===== src/rtl/vedic_pkg.sv =====
// ----------------------------------------------------------------------------
// Module : vedic_pkg
// Brief  : Shared FSM state encoding and carry-width helper for vedic_mult_seq.
// Rev    : 1.0  initial release
// ----------------------------------------------------------------------------
`default_nettype none

package vedic_pkg;

  typedef logic [1:0] state_t;

  localparam state_t IDLE = 2'd0;
  localparam state_t CALC = 2'd1;
  localparam state_t DONE = 2'd2;

  // A column holds at most WIDTH partial products plus the incoming carry.
  function automatic int carry_width(input int w);
    return $clog2(w) + 2;
  endfunction

endpackage

`default_nettype wire


===== src/rtl/vedic_column_adder.sv =====
// ----------------------------------------------------------------------------
// Module : vedic_column_adder
// Brief  : Sums one Urdhva column: all op1[i]&op2[j] with i+j=col, plus carry.
// Rev    : 1.0  initial release
// ----------------------------------------------------------------------------
`default_nettype none

module vedic_column_adder #(
  parameter int WIDTH = 16,
  parameter int CW    = 6
) (
  input  logic [$clog2(2*WIDTH)-1:0] col_i,
  input  logic [WIDTH-1:0]           a_i,
  input  logic [WIDTH-1:0]           b_i,
  input  logic [CW-1:0]              carry_i,
  output logic [CW:0]                sum_o
);

  logic [2*WIDTH-1:0] w_sh;

  // b shifted by i puts b[col-i] at bit col, with zeros where j is out of range.
  always_comb begin
    w_sh  = '0;
    sum_o = (CW+1)'(carry_i);
    for (int i = 0; i < WIDTH; i++) begin
      w_sh  = {{WIDTH{1'b0}}, b_i} << i;
      sum_o = sum_o + (CW+1)'(a_i[i] & w_sh[col_i]);
    end
  end

endmodule

`default_nettype wire


===== src/rtl/vedic_mult_seq.sv =====
// ----------------------------------------------------------------------------
// Module : vedic_mult_seq
// Brief  : Sequential Urdhva-Tiryagbhyam multiplier, one product column per clock.
//          Optional macro VEDIC_MULT_SIGNED_EN adds op_signed (two's complement).
// Rev    : 1.0  initial release
// ----------------------------------------------------------------------------
`default_nettype none

module vedic_mult_seq
  import vedic_pkg::*;
#(
  parameter int WIDTH = 16
) (
  input  logic                 clk,
  input  logic                 rst,
  input  logic                 in_valid,
  output logic                 in_ready,
  input  logic [WIDTH-1:0]     op1,
  input  logic [WIDTH-1:0]     op2,
`ifdef VEDIC_MULT_SIGNED_EN
  input  logic                 op_signed,
`endif
  output logic                 out_valid,
  input  logic                 out_ready,
  output logic [2*WIDTH-1:0]   product,
  output logic                 busy
);

  localparam int PW = 2 * WIDTH;
  localparam int IW = $clog2(PW);
  localparam int CW = carry_width(WIDTH);
  localparam logic [IW-1:0] LAST_COL = IW'(PW - 2);

  state_t          state_q, state_d;
  logic [IW-1:0]   col_q, col_d;
  logic [CW-1:0]   carry_q, carry_d;
  logic [PW-1:0]   prod_q, prod_d;
  logic [WIDTH-1:0] a_q, a_d, b_q, b_d;
  logic [WIDTH-1:0] a_mag, b_mag;
  logic [CW:0]     sum;

`ifdef VEDIC_MULT_SIGNED_EN
  logic sign_q, sign_d;
  assign a_mag = (op_signed && op1[WIDTH-1]) ? -op1 : op1;
  assign b_mag = (op_signed && op2[WIDTH-1]) ? -op2 : op2;
`else
  assign a_mag = op1;
  assign b_mag = op2;
`endif

  vedic_column_adder #(
    .WIDTH (WIDTH),
    .CW    (CW)
  ) u_col (
    .col_i   (col_q),
    .a_i     (a_q),
    .b_i     (b_q),
    .carry_i (carry_q),
    .sum_o   (sum)
  );

  always_comb begin
    state_d = state_q;
    col_d   = col_q;
    carry_d = carry_q;
    prod_d  = prod_q;
    a_d     = a_q;
    b_d     = b_q;
`ifdef VEDIC_MULT_SIGNED_EN
    sign_d  = sign_q;
`endif
    case (state_q)
      IDLE: begin
        if (in_valid) begin
          a_d     = a_mag;
          b_d     = b_mag;
          col_d   = '0;
          carry_d = '0;
          prod_d  = '0;
`ifdef VEDIC_MULT_SIGNED_EN
          sign_d  = op_signed & (op1[WIDTH-1] ^ op2[WIDTH-1]);
`endif
          state_d = CALC;
        end
      end
      CALC: begin
        prod_d[col_q] = sum[0];
        carry_d       = sum[CW:1];
        if (col_q == LAST_COL) begin
          // Top product bit is the LSB of the final carry.
          prod_d[PW-1] = sum[1];
`ifdef VEDIC_MULT_SIGNED_EN
          if (sign_q) prod_d = -prod_d;
`endif
          state_d = DONE;
        end else begin
          col_d = col_q + 1'b1;
        end
      end
      DONE: begin
        if (out_ready) state_d = IDLE;
      end
      default: state_d = IDLE;
    endcase
  end

  always_ff @(posedge clk) begin
    if (rst) begin
      state_q <= IDLE;
      col_q   <= '0;
      carry_q <= '0;
      prod_q  <= '0;
      a_q     <= '0;
      b_q     <= '0;
`ifdef VEDIC_MULT_SIGNED_EN
      sign_q  <= 1'b0;
`endif
    end else begin
      state_q <= state_d;
      col_q   <= col_d;
      carry_q <= carry_d;
      prod_q  <= prod_d;
      a_q     <= a_d;
      b_q     <= b_d;
`ifdef VEDIC_MULT_SIGNED_EN
      sign_q  <= sign_d;
`endif
    end
  end

  assign in_ready  = (state_q == IDLE);
  assign out_valid = (state_q == DONE);
  assign busy      = (state_q != IDLE);
  assign product   = prod_q;

endmodule

`default_nettype wire


===== config.mk =====
export PLATFORM = asap7
export DESIGN_NAME = vedic_mult_seq
export DESIGN_NICKNAME = d
export VERILOG_FILES = /design/src/rtl/vedic_pkg.sv /design/src/rtl/vedic_column_adder.sv /design/src/rtl/vedic_mult_seq.sv
export SDC_FILE = /design/constraint.sdc
export NUM_CORES = 1
export LEC_CHECK = 0
export BUFFER_PORTS_ARGS = -buffer_cell BUFx4_ASAP7_75t_R
export CORE_MARGIN = 2
export CORE_UTILIZATION = 50
export CORNER = BC
export CTS_BUF_LIST = BUFx4_ASAP7_75t_R
export CTS_CLUSTER_DIAMETER = 8
export DETAILED_ROUTE_END_ITERATION = 7
export GPL_TIMING_DRIVEN = 0
export HOLD_SLACK_MARGIN = 15.0
export PLACE_DENSITY_LB_ADDON = 0.12
export SYNTH_ARGS = -nofsm -noshare
export SYNTH_HDL_FRONTEND = slang
export SYNTH_SLANG_ARGS = --single-unit

===== constraint.sdc =====
# times in ps, capacitances in fF
create_clock -name clk -period 580 [get_ports clk]
set_input_delay 145 -clock clk [delete_from_list [all_inputs] [get_ports clk]]
set_output_delay 145 -clock clk [all_outputs]
set_load 2 [all_outputs]

# == Yosys cells after proc, flatten, opt, wreduce, memory -nomap -nowiden ==
# Cells that the tools add are included.
# op_classes
addsub,17
mul,0
div,0
n_lt_le_gt_ge,2
eq_ne,7
n_shift,0
n_mux,47
bitwise,16
reduce_logical,8
# ops
operator,n
7-bit adder,13
1-bit binary-select mux with 5-bit select,16
32-bit case mux with 2 select lines,1
32-bit bitwise mux,1
32-bit 2-to-1 mux,1
1-bit 2-to-1 mux,18
1-bit bitwise AND,16
7-bit by 1-bit adder with 7-bit output,2
6-bit case mux with 2 select lines,1
5-bit 2-to-1 mux,2
5-bit case mux with 2 select lines,1
6-bit by 7-bit adder with 7-bit output,1
5-bit by 6-bit less-than comparator with 1-bit output (second input constant),1
2-bit 2-to-1 mux,3
6-bit 2-to-1 mux,1
2-bit != test (second input constant),3
2-bit case mux with 3 select lines,1
3-bit AND reduction,2
5-bit by 1-bit adder with 5-bit output (second input constant),1
1-bit demux with 5-bit select,1
5-bit equality test (second input constant),1
5-bit by 1-bit >= comparator with 1-bit output (second input constant),1
2-bit AND reduction,2
2-bit nonzero test,2
5 further kinds,5
# totals
reg_bits,77
latchBits,0
mem_bits_rw,0
romBits,0
inputBits,36
output_inout_bits,35
word_cells,103
mem_count,0

# == Depth between registers and ports, before layout ==
# Gate-level depths: netlist (run 1).
# logic_depth
word_depth,22
ltp_mapped,24
mapped_depth_nobuf,22

# == Hierarchy ==
# Synthesis (run 1) repeated with hierarchy kept, for this count alone.
# unflattened
cells_unflattened,666
hier_area_um2,79.680
# by_module_without_submodules
mod,instances,cells_each,area_each_um2,seq_area_each_um2
vedic_mult_seq,1,413,53.421,22.453
vedic_column_adder,1,253,26.259,0.000

# == Worst setup path after synthesis (run 1) ==
# Ideal clock, no wire load.
# synth_timing
kind,flip-flop to flip-flop
from,register col_q[0]
to,register prod_q[29] (netlist: product[29])
setup_time_ps,15.1
t_arrival_ps,541.9
required_time_ps,564.9
setup_slack_ps,23.0
stages_incl_launch_ff,18
n_path_buf,2
period_less_slack_ps,557.0
cell_sequence,DFFHQNx1 -> BUFx2 -> OA211x2 -> AO21x1 -> OA211x2 -> AO221x1 -> AND2x2 -> FAx1 -> FAx1 -> FAx1 -> INVx1 -> FAx1 -> INVx1 -> FAx1 -> INVx1 -> BUFx2 -> AND4x1 -> OA21x2
# synth_via
elab_chain_len,21
elab_cells_between_ends,71
cone_classes,16 x add/sub; 2 x order compare; 36 x mux; 16 x bitwise; 1 x reduce/logical
# synth_lines
item,line_no,text
start: declaration,vedic_mult_seq.sv:35,"logic [IW-1:0] col_q, col_d;"
start signal: assignment,vedic_mult_seq.sv:120,col_q <= col_d;
1-bit binary-select mux with 5-bit select,vedic_column_adder.sv:27,sum_o = sum_o + (CW+1)'(a_i[i] & w_sh[col_i]);
1-bit 2-to-1 mux (not written as such),vedic_column_adder.sv:27,
1-bit bitwise AND,vedic_column_adder.sv:27,
6-bit by 7-bit adder with 7-bit output,vedic_column_adder.sv:27,
7-bit adder (13 in series),vedic_column_adder.sv:27,
7-bit by 1-bit adder with 7-bit output (2 in series),vedic_column_adder.sv:27,
32-bit bitwise mux *,vedic_mult_seq.sv:87,prod_d[col_q] = sum[0];
32-bit case mux with 2 select lines *,vedic_mult_seq.sv:72,case (state_q)
end signal: assignment,vedic_mult_seq.sv:122,prod_q <= prod_d;
end: declaration,vedic_mult_seq.sv:37,"logic [PW-1:0] prod_q, prod_d;"
# Mark *: on every way between the ends. The rest lies on a longest branch, timed or not. The select of a mux whose other input is x is not followed.
# A chain may end at the register's enable or synchronous reset.

# == Final worst setup path (run 1) ==
# layout_timing
from,register col_q[1]
to,register carry_q[4]
# layout_via
elab_chain_len,20
elab_cells_between_ends,65
cone_classes,16 x add/sub; 33 x mux; 16 x bitwise
# layout_lines
item,line_no,text
1-bit binary-select mux with 5-bit select,vedic_column_adder.sv:27,
1-bit 2-to-1 mux (not written as such),vedic_column_adder.sv:27,
1-bit bitwise AND,vedic_column_adder.sv:27,
6-bit by 7-bit adder with 7-bit output,vedic_column_adder.sv:27,
7-bit adder (13 in series),vedic_column_adder.sv:27,
7-bit by 1-bit adder with 7-bit output,vedic_column_adder.sv:27,
7-bit by 1-bit adder with 7-bit output *,vedic_column_adder.sv:27,
6-bit case mux with 2 select lines *,vedic_mult_seq.sv:72,
end signal: assignment,vedic_mult_seq.sv:121,carry_q <= carry_d;
end: declaration,vedic_mult_seq.sv:36,"logic [CW-1:0] carry_q, carry_d;"
# Marks and branches as above.

==> results of run 1 <==
==> final timing paths <==
path | start | endpoint | slack (ps) | cells past startpoint
max | col_q[1] | carry_q[4] | 2 | 21
min | carry_q[2] | carry_q[2] | 43 | 1
max reg2reg | col_q[1] | carry_q[4] | 2 | 21
min reg2reg | carry_q[2] | carry_q[2] | 43 | 1
==> area by class of cell <==
cell class	count	area, um2	share of cell area
Buffer	43	3.62	0.0415
Clock buffer	10	1.02	0.0117
Clock inverter	6	0.467	0.00536
Inverter	88	3.91	0.0449
Multi-Input combinational cell	415	44.6	0.512
Sequential cell	77	22.5	0.258
Tap cell	88	2.57	0.0295
Timing Repair Buffer	84	8.46	0.0971
==> through the flow <==
step	std cells	setup slack, ps
final	811	2.04
after global routing	811	-8.68
after CTS	800	1.28
after detailed placement	781	-49.8
after global placement	781	-48.6
after floorplan	623	23.0
==> placed cells by master (no fill, tap or decap), types with 17 or more instances in the layout <==
master    count
AND3x1       35
INVx1        85
BUFx2        34
BUFx4        80
BUFx3        17
OA21x2       46
NOR2x1       18
OR3x1        27
DFFHQNx1     76
OA211x2      87
OR2x2        38
NAND2x1      31
AO21x1       19
AND2x2       29
==> Yosys cell counts, types with 2 or more instances <==
library cell	instances	area, um2
AND2x2	29	2.54
AND3x1	36	3.15
AND4x1	6	0.612
AO21x1	23	2.01
AO221x1	4	0.583
AO22x1	6	0.787
AO32x1	4	0.467
AOI21x1	7	0.816
AOI22x1	2	0.292
BUFx2	36	2.62
BUFx3	3	0.262
BUFx6f	2	0.292
DFFHQNx1	77	22.5
FAx1	12	2.45
INVx1	85	3.72
INVx2	3	0.175
MAJx2	4	0.525
NAND2x1	32	2.80
NAND2x2	3	0.437
NOR2x1	18	1.57
OA211x2	87	10.1
OA21x2	46	4.69
OA31x2	2	0.437
OA33x2	3	0.437
OAI21x1	4	0.467
OAI22x1	6	0.875
OR2x2	38	3.32
OR3x1	27	2.36
OR4x1	2	0.204
XNOR2x2	7	1.12
XOR2x2	3	0.481
==> power breakdown <==
group          switching (mW)  internal, mW
sequential            0.00559         0.209
combinational          0.0448        0.0478
clock                  0.0760        0.0468
total                   0.126         0.303
==> routing by layer <==
layer / vias up / part of all wire
M7: - / 0
M4: 68 / 0.091
M2: 3234 / 0.37
M5: 0 / 0.041
M3: 383 / 0.50
M1: 2323 / -
M6: 0 / 0
==> repair_timing <==
action | in CTS | in global routing
gates cloned | 0 | 2
setup buffers | 3 | 9
pin swaps | 3 | 12
endpoints found under the hold margin | 0 | 0
setup endpoints to repair | 31 | 23
resized for setup | 2 | 12
==> worst max-delay path, cell delays in order, from the launching register on <==
cell and delay (ps):
DFFHQNx1 46, BUFx6f 19, BUFx6f 14, NAND2x2 5, OA211x2 25, AO21x2 21, OA211x2 22, AO221x1 25
AND2x2 19, FAx1 51, FAx1 57, FAx1 36, INVx1 16, FAx1 35, INVx1 14, FAx1 29
MAJx2 27, MAJx2 21, OA31x2 22, AND3x4 20, XNOR2x2 25, OAI22x1 10
==> cell families after synthesis <==
kind of cell,synth area share
AOI/OAI and AO/OA,0.306
xor gates and xnor gates,0.0216
adders and majority gates,0.0401
buffers and inverters,0.100
DFF,0.302
and+or+nand+nor,0.229
==> sequential cells by signal, indices dropped and copies added, names as in the netlist <==
signal and count:
a_q 16, b_q 16, carry_q 6, col_q 5, product 32, state_q 2
==> run metrics, run 1 <==
result of the run complete, no violations; Final Max Tran Viols 0; vias per std cell 7.41; TritonRoute pass-1 iters 4; setup TNS 0 ps; leakage power 63.8 nW; FILL cells 805; Initial Utilization 0.517; minimum clock period 578 ps; net count after synthesis 671; routing usage on M2 0.183; final-report hold violation count 0; Antenna Cells 0; post-route antenna net violation count 0; Worst Setup End Kind flip-flop; Die W 16.2 um; Post-Layout Inst Area 87.1 um2; Period Utilization, post-route 0.996; final total power 0.430 mW; number of CTS-inserted buffers 9; P&R area growth vs syn 17.3%; gr ovfl total 0; CTS tree built; Max FO, Critical Path 6; grt M3 use 0.171; Arr. time, crit path 615 ps; M2 Wirelength 677 um; Slew headroom 0.809; # rows 44; hpwl dp 1.46 mm; worst skew pair latency 49 ps; Max rail drop VDD 1660 uV; Seq/Total Area, Yosys 0.302; synthesized area 74.2 um2; final wirelength 1.83 mm; Final Net Count 766; number of global-route vias before repair 5,504; routed length on M3 913 um; share of layout cells above drive strength 1 0.523; die height 16.2 um; fmax 1730 MHz; DRC 0; largest net degree at the start of global routing 14; clock sink count 77; Vias 6,008; Layout Skew 3.04 ps; final core utilization 0.606; Top Usage Layer GRT M2; Clk pin slew, worst setup/hold paths 19 ps; M4 usage 0.0230; Worst Setup Start Kind flip-flop; Synth Area per Inst 0.119 um2; Yosys warnings 1; register bit total from synthesis 77; final setup vio count 0; drt first-iter violations 171; Worst-Margin Slew 61.2 ps; M4 wire length 166 um; Primary FF master, synth DFFHQNx1; worst min-delay path class flip-flop to flip-flop; I/O Pins 71; Root Buffer BUFx4; Post-CTS Hold Fix Bufs 0; first-pass GRT wire length 2.82 mm; Post-DP Area 83.9 um2; Worst EP required 617 ps; DR WL/cell 2.26 um; max cap viols 0; Power Density 4940 nW/um2; CTS max path bufs 2; Final GP Congestion 0.628; GRT Util Overall 0.0838; RSZ-0062 raised after global routing yes; IO buf count 70; critical path class flip-flop to flip-flop; Cells after Synth 623; Placeable Area 144 um2; asr flop ratio synth 0; H-tree levels 3; final hold slack 43.4 ps; unique cell type count in the Yosys netlist 37; die area 262 um2
Power figures use the tool's default switching activity.
==> run 2, diff against run 1 <==
--- a/config.mk
+++ b/config.mk
@@ -15,6 +15,7 @@
 export GPL_TIMING_DRIVEN = 0
 export HOLD_SLACK_MARGIN = 15.0
 export PLACE_DENSITY_LB_ADDON = 0.12
+export REMOVE_ABC_BUFFERS = 1
 export SYNTH_ARGS = -nofsm -noshare
 export SYNTH_HDL_FRONTEND = slang
 export SYNTH_SLANG_ARGS = --single-unit
==> run 2 against run 1 <==
Effect of this change:
- utilization is 0.55 points lower
- final cell count down 3.3%
- worst hold slack got worse by 1.0 ps
- clock skew is 0.62 ps higher
- register-to-register slack gained 5 ps
- combinational power is 1% higher
- critical path type unchanged
==> run metrics, run 2 (synthesized netlist as in run 1, its figures left out) <==
number of global-route vias before repair 5,418; cell repeated most along the worst path FAx1; first-pass GRT wire length 2.78 mm; critical path class flip-flop to flip-flop; H-tree levels 3; Worst EP required 616 ps; max cap viols 0; drt first-iter violations 214; number of CTS-inserted buffers 9; Final GP Congestion 0.588; DRC 0; share of layout cells above drive strength 1 0.510; CP max-delay cell FAx1; Die W 16.2 um; Placeable Area 144 um2; clock sink count 77; RSZ-0062 raised after global routing yes; Post-Layout Inst Area 86.3 um2; CTS max path bufs 2; Root Buffer BUFx4; gr ovfl total 0; Worst-Margin Slew 182 ps; Vias 6,046; leakage power 64.4 nW; I/O Pins 71; GRT Util Overall 0.0811; final wirelength 1.80 mm; final setup vio count 0; P&R area growth vs syn 16.2%; Clk pin slew, worst setup/hold paths 19 ps; Final Max Tran Viols 0; result of the run complete, no violations; Power Density 4970 nW/um2; worst skew pair latency 49 ps; Top Usage Layer GRT M2; die height 16.2 um; final core utilization 0.600; final hold slack 42.4 ps; post-route antenna net violation count 0; Layout Skew 3.67 ps; CTS tree built; DR WL/cell 2.30 um; most frequent cells in the layout OA211x2 (87), INVx1 (82), BUFx4 (80); M4 usage 0.0241; routing usage on M2 0.182; most common cell after layout, fill and taps aside OA211x2; Arr. time, crit path 609 ps; critical path, cell by cell BUFx6f, BUFx12f, OA211x2, OR3x1, OA211x2, AO221x1, AND2x2, FAx1, FAx1, FAx1, INVx1, FAx1, INVx1, FAx1, MAJx2, MAJx2, OA31x2, AND3x4, XNOR2x2, OAI22x1; dpl cells 740; minimum clock period 573 ps; Antenna Cells 0; # rows 44; fin cells 784; Largest register FFs 32; Final Net Count 739; Slew headroom 0.431; Worst path max stage delay 57 ps; final-report hold violation count 0; TritonRoute pass-1 iters 4; die area 262 um2; grt M3 use 0.167; fmax 1750 MHz; worst min-delay path class flip-flop to flip-flop; IO buf count 70; largest net degree at the start of global routing 64; Initial Utilization 0.517; setup TNS 0 ps; hpwl dp 1.23 mm; Post-DP Area 80.9 um2; Max rail drop VDD 1500 uV; vias per std cell 7.71; Period Utilization, post-route 0.987; Max FO, Critical Path 7; Worst Setup Start Kind flip-flop; Worst Setup End Kind flip-flop
[run 2: changes by cell type in the layout (fill, tap and decap cells not counted), moves of 3 or more]
cell / previous run / this run
DFFHQNx3: 0 / 4
INVx1: 85 / 82
INVx2: 4 / 7
DFFHQNx1: 76 / 72
BUFx2: 34 / 0
AO21x2: 4 / 1
AO21x1: 19 / 22
BUFx12f: 1 / 6
[run 2: repair_timing]
| action | 4_1_cts | 5_1_grt |
|---|---|---|
| hold buffers | 0 | 0 |
| pin swaps | 3 | 23 |
| endpoints found under the setup margin | 38 | 4 |
| setup buffers | 12 | 12 |
| gates resized for setup | 14 | 9 |
| gates cloned | 0 | 2 |
[run 2: path summary, 6_finish.rpt]
kind	startpoint	end	slack (ps)	depth (start not counted)
worst max-delay path	col_q[1]	carry_q[4]	7	20
worst min-delay path	carry_q[2]	carry_q[2]	42	1
worst max register to register	col_q[1]	carry_q[4]	7	20
worst min register to register	carry_q[2]	carry_q[2]	42	1
[run 2: critical path: cells and delay by family, from the launching register on]
family	cells	cell delay [ps]
buffers and inverters	4	61
DFF	1	55
xor gates and xnor gates	1	25
and+or+nand+nor	3	62
adders and majority gates	7	245
AOI/OAI and AO/OA	5	108
[run 2: layout make-up]
class | count | area [um2]
timing repair buffer | 100 | 11.2
clock inverter | 7 | 0.510
sequential | 77 | 22.6
clock buffer | 9 | 0.919
inverter | 88 | 3.97
fill | 802 | 57.4
multi-input combinational | 415 | 44.5
tap | 88 | 2.57
[run 2: metal layers]
layer / wire [um] / up-vias
M1: - / 2269
M2: 663 / 3338
M3: 900 / 381
M4: 190 / 54
M5: 44 / 4
M6: 1 / 0
M7: 0 / -
[run 2: metrics by stage]
step	worst slack, ps	total power, mW
6_report	7.28	0.428
5_1_grt	-11.7	0.439
3_5_place_dp	-217	0.309
4_1_cts	4.48	0.424
2_1_floorplan	-98.6	0.287
3_3_place_gp	-215	0.307
[run 2: power by group]
part / switching [mW] / internal (mW) / leakage, nW
Clock: 0.0770 / 0.0431 / 1.03
Combinational: 0.0445 / 0.0492 / 50.4
Sequential: 0.00570 / 0.209 / 13.0
==> run 3, diff against run 2 <==
--- a/config.mk
+++ b/config.mk
@@ -14,7 +14,7 @@
 export DETAILED_ROUTE_END_ITERATION = 7
 export GPL_TIMING_DRIVEN = 0
 export HOLD_SLACK_MARGIN = 15.0
-export PLACE_DENSITY_LB_ADDON = 0.12
+export PLACE_DENSITY = 0.72
 export REMOVE_ABC_BUFFERS = 1
 export SYNTH_ARGS = -nofsm -noshare
 export SYNTH_HDL_FRONTEND = slang
==> constraint.sdc (replaced) <==
# times in ps, capacitances in fF
create_clock -name clk -period 580 [get_ports clk]
set_input_delay 0 -clock clk [delete_from_list [all_inputs] [get_ports clk]]
set_output_delay 0 -clock clk [all_outputs]
set_load 2 [all_outputs]
==> run 3 against run 2 <==
Effect of this change:
- first-iteration DRC count up 2.3%
- flip-flop and latch count unchanged
- sequential power about the same
- maximum frequency up 0.47%
- utilization up 6.5 points
- setup slack better by 2.7 ps
- register-to-register slack better by 3 ps
- clock power about the same
- die area unchanged
- worst hold slack worse by 24 ps
- largest cell class unchanged
==> run metrics, run 3 (synthesized netlist as in run 1, its figures left out) <==
result of the run complete, no violations; most frequent cells in the layout BUFx2 (139), OA211x2 (87), INVx1 (82); worst min-delay path class primary input to flip-flop; Max rail drop VDD 1260 uV; leakage power 69.2 nW; DRC 0; setup TNS 0 ps; Antenna Cells 0; final setup vio count 0; M2 Wirelength 669 um; Worst path max stage delay 57 ps; Reg2Reg Setup Slack 10 ps; share of layout cells above drive strength 1 0.589; die height 16.2 um; DR WL/cell 2.08 um; Worst R2R Start col_q[1]; # rows 44; H-tree levels 3; Worst Setup End Kind flip-flop; critical path, cell by cell BUFx12f, BUFx3, NAND2x2, OA211x2, AO21x1, AO21x1, AO21x1, OA21x2, FAx1, FAx1, FAx1, INVx1, FAx1, INVx1, FAx1, MAJx2, MAJx2, OA31x2, AND3x4, XNOR2x2, OAI22x1; Worst-Margin Slew 178 ps; Layout Skew 2.96 ps; Final Net Count 871; cell repeated most along the worst path FAx1; P&R area growth vs syn 28.8%; Final Max Tran Viols 0; TritonRoute pass-1 iters 4; Largest register FFs 32; Root Buffer BUFx4; post-route antenna net violation count 0; Max FO, Critical Path 9; final hold slack 18.0 ps; worst hold path cell count 6; I/O Pins 71; Power Density 4690 nW/um2; RSZ-0062 raised after global routing yes; Worst EP required 617 ps; WHS Endpoint product[0]; number of CTS-inserted buffers 9; number of global-route vias before repair 6,165; M4 wire length 193 um; critical path class flip-flop to flip-flop; final core utilization 0.665; Reg2Reg Depth 21; CTS max path bufs 2; Worst Setup Start Kind flip-flop; Final GP Congestion 0.583; most common cell after layout, fill and taps aside BUFx2; largest net degree at the start of global routing 64; worst skew pair latency 49 ps; FILL cells 737; minimum clock period 570 ps; routed length on M3 973 um; gr ovfl total 0; FF-to-FF End carry_q[4]; Vias 6,606; first-pass GRT wire length 2.98 mm; drt first-iter violations 219; hpwl dp 1.23 mm; fmax 1750 MHz; Die W 16.2 um; Period Utilization, post-route 0.983; Clk pin slew, worst setup/hold paths 19 ps; min-delay src in_valid; Slew headroom 0.444; IO buf count 70; final wirelength 1.90 mm; CP max-delay cell FAx1; die area 262 um2; max cap viols 0; final-report hold violation count 0; Placeable Area 144 um2; final total power 0.449 mW; CTS tree built; Initial Utilization 0.517; Arr. time, crit path 607 ps; clock sink count 77; vias per std cell 7.21; GRT Util Overall 0.0865
## run 3: report_power, final
| part | internal, mW | switching, mW |
|---|---|---|
| registers | 0.209 | 0.00580 |
| clock network | 0.0450 | 0.0733 |
| logic | 0.0651 | 0.0503 |
| total | 0.319 | 0.129 |
## run 3: worst max-delay path, delay by kind of cell, from the launching register on
family                   cells  cell delay (ps)
XOR/XNOR                     1               26
buffers and inverters        4               60
AO/OA/AOI/OAI                7              136
flip-flops                   1               56
adder cells (fa/ha/maj)      7              246
AND/OR/NAND/NOR              2               26
## run 3: worst max-delay path by stage
stage                   from           to  slack, ps  cells after the start
finish              col_q[1]   carry_q[4]         10                     21
global route        col_q[1]   carry_q[4]         -7                     21
CTS                 col_q[3]   carry_q[4]          3                     19
detailed placement  col_q[2]   product[9]       -223                     15
global placement    col_q[2]   product[9]       -213                     15
floorplan           col_q[2]  product[10]        -99                     15
## run 3: per-layer routing
layer | global-route usage | part of all wire
M7 | 0 | 0
M6 | 0 | 0.00053
M5 | 0.0261 | 0.035
M4 | 0.0259 | 0.10
M3 | 0.186 | 0.51
M2 | 0.179 | 0.35
## run 3: timing repair
item,CTS,global route
hold buffers,139,0
pin swaps,3,3
setup endpoints to repair,38,12
setup buffers,12,6
endpoints found under the hold margin,46,0
gates resized for setup,14,7
## run 3: per-stage QoR
step / setup WS [ps] / std cells / instance area [um2]
2_1_floorplan: -98.6 / 580 / 70.7
3_3_place_gp: -213 / 738 / 80.4
3_5_place_dp: -223 / 741 / 81.1
4_1_cts: 3.27 / 908 / 94.2
5_1_grt: -7.27 / 916 / 95.6
6_report: 9.97 / 916 / 95.6
## run 3: cell type report
class	count	area [um2]	area share
clock buffer	10	1.02	0.0107
clock inverter	6	0.379	0.00396
inverter	88	3.97	0.0415
multi-input combinational	415	44.6	0.466
sequential	77	22.6	0.236
tap	88	2.57	0.0268
timing repair buffer	232	20.5	0.215
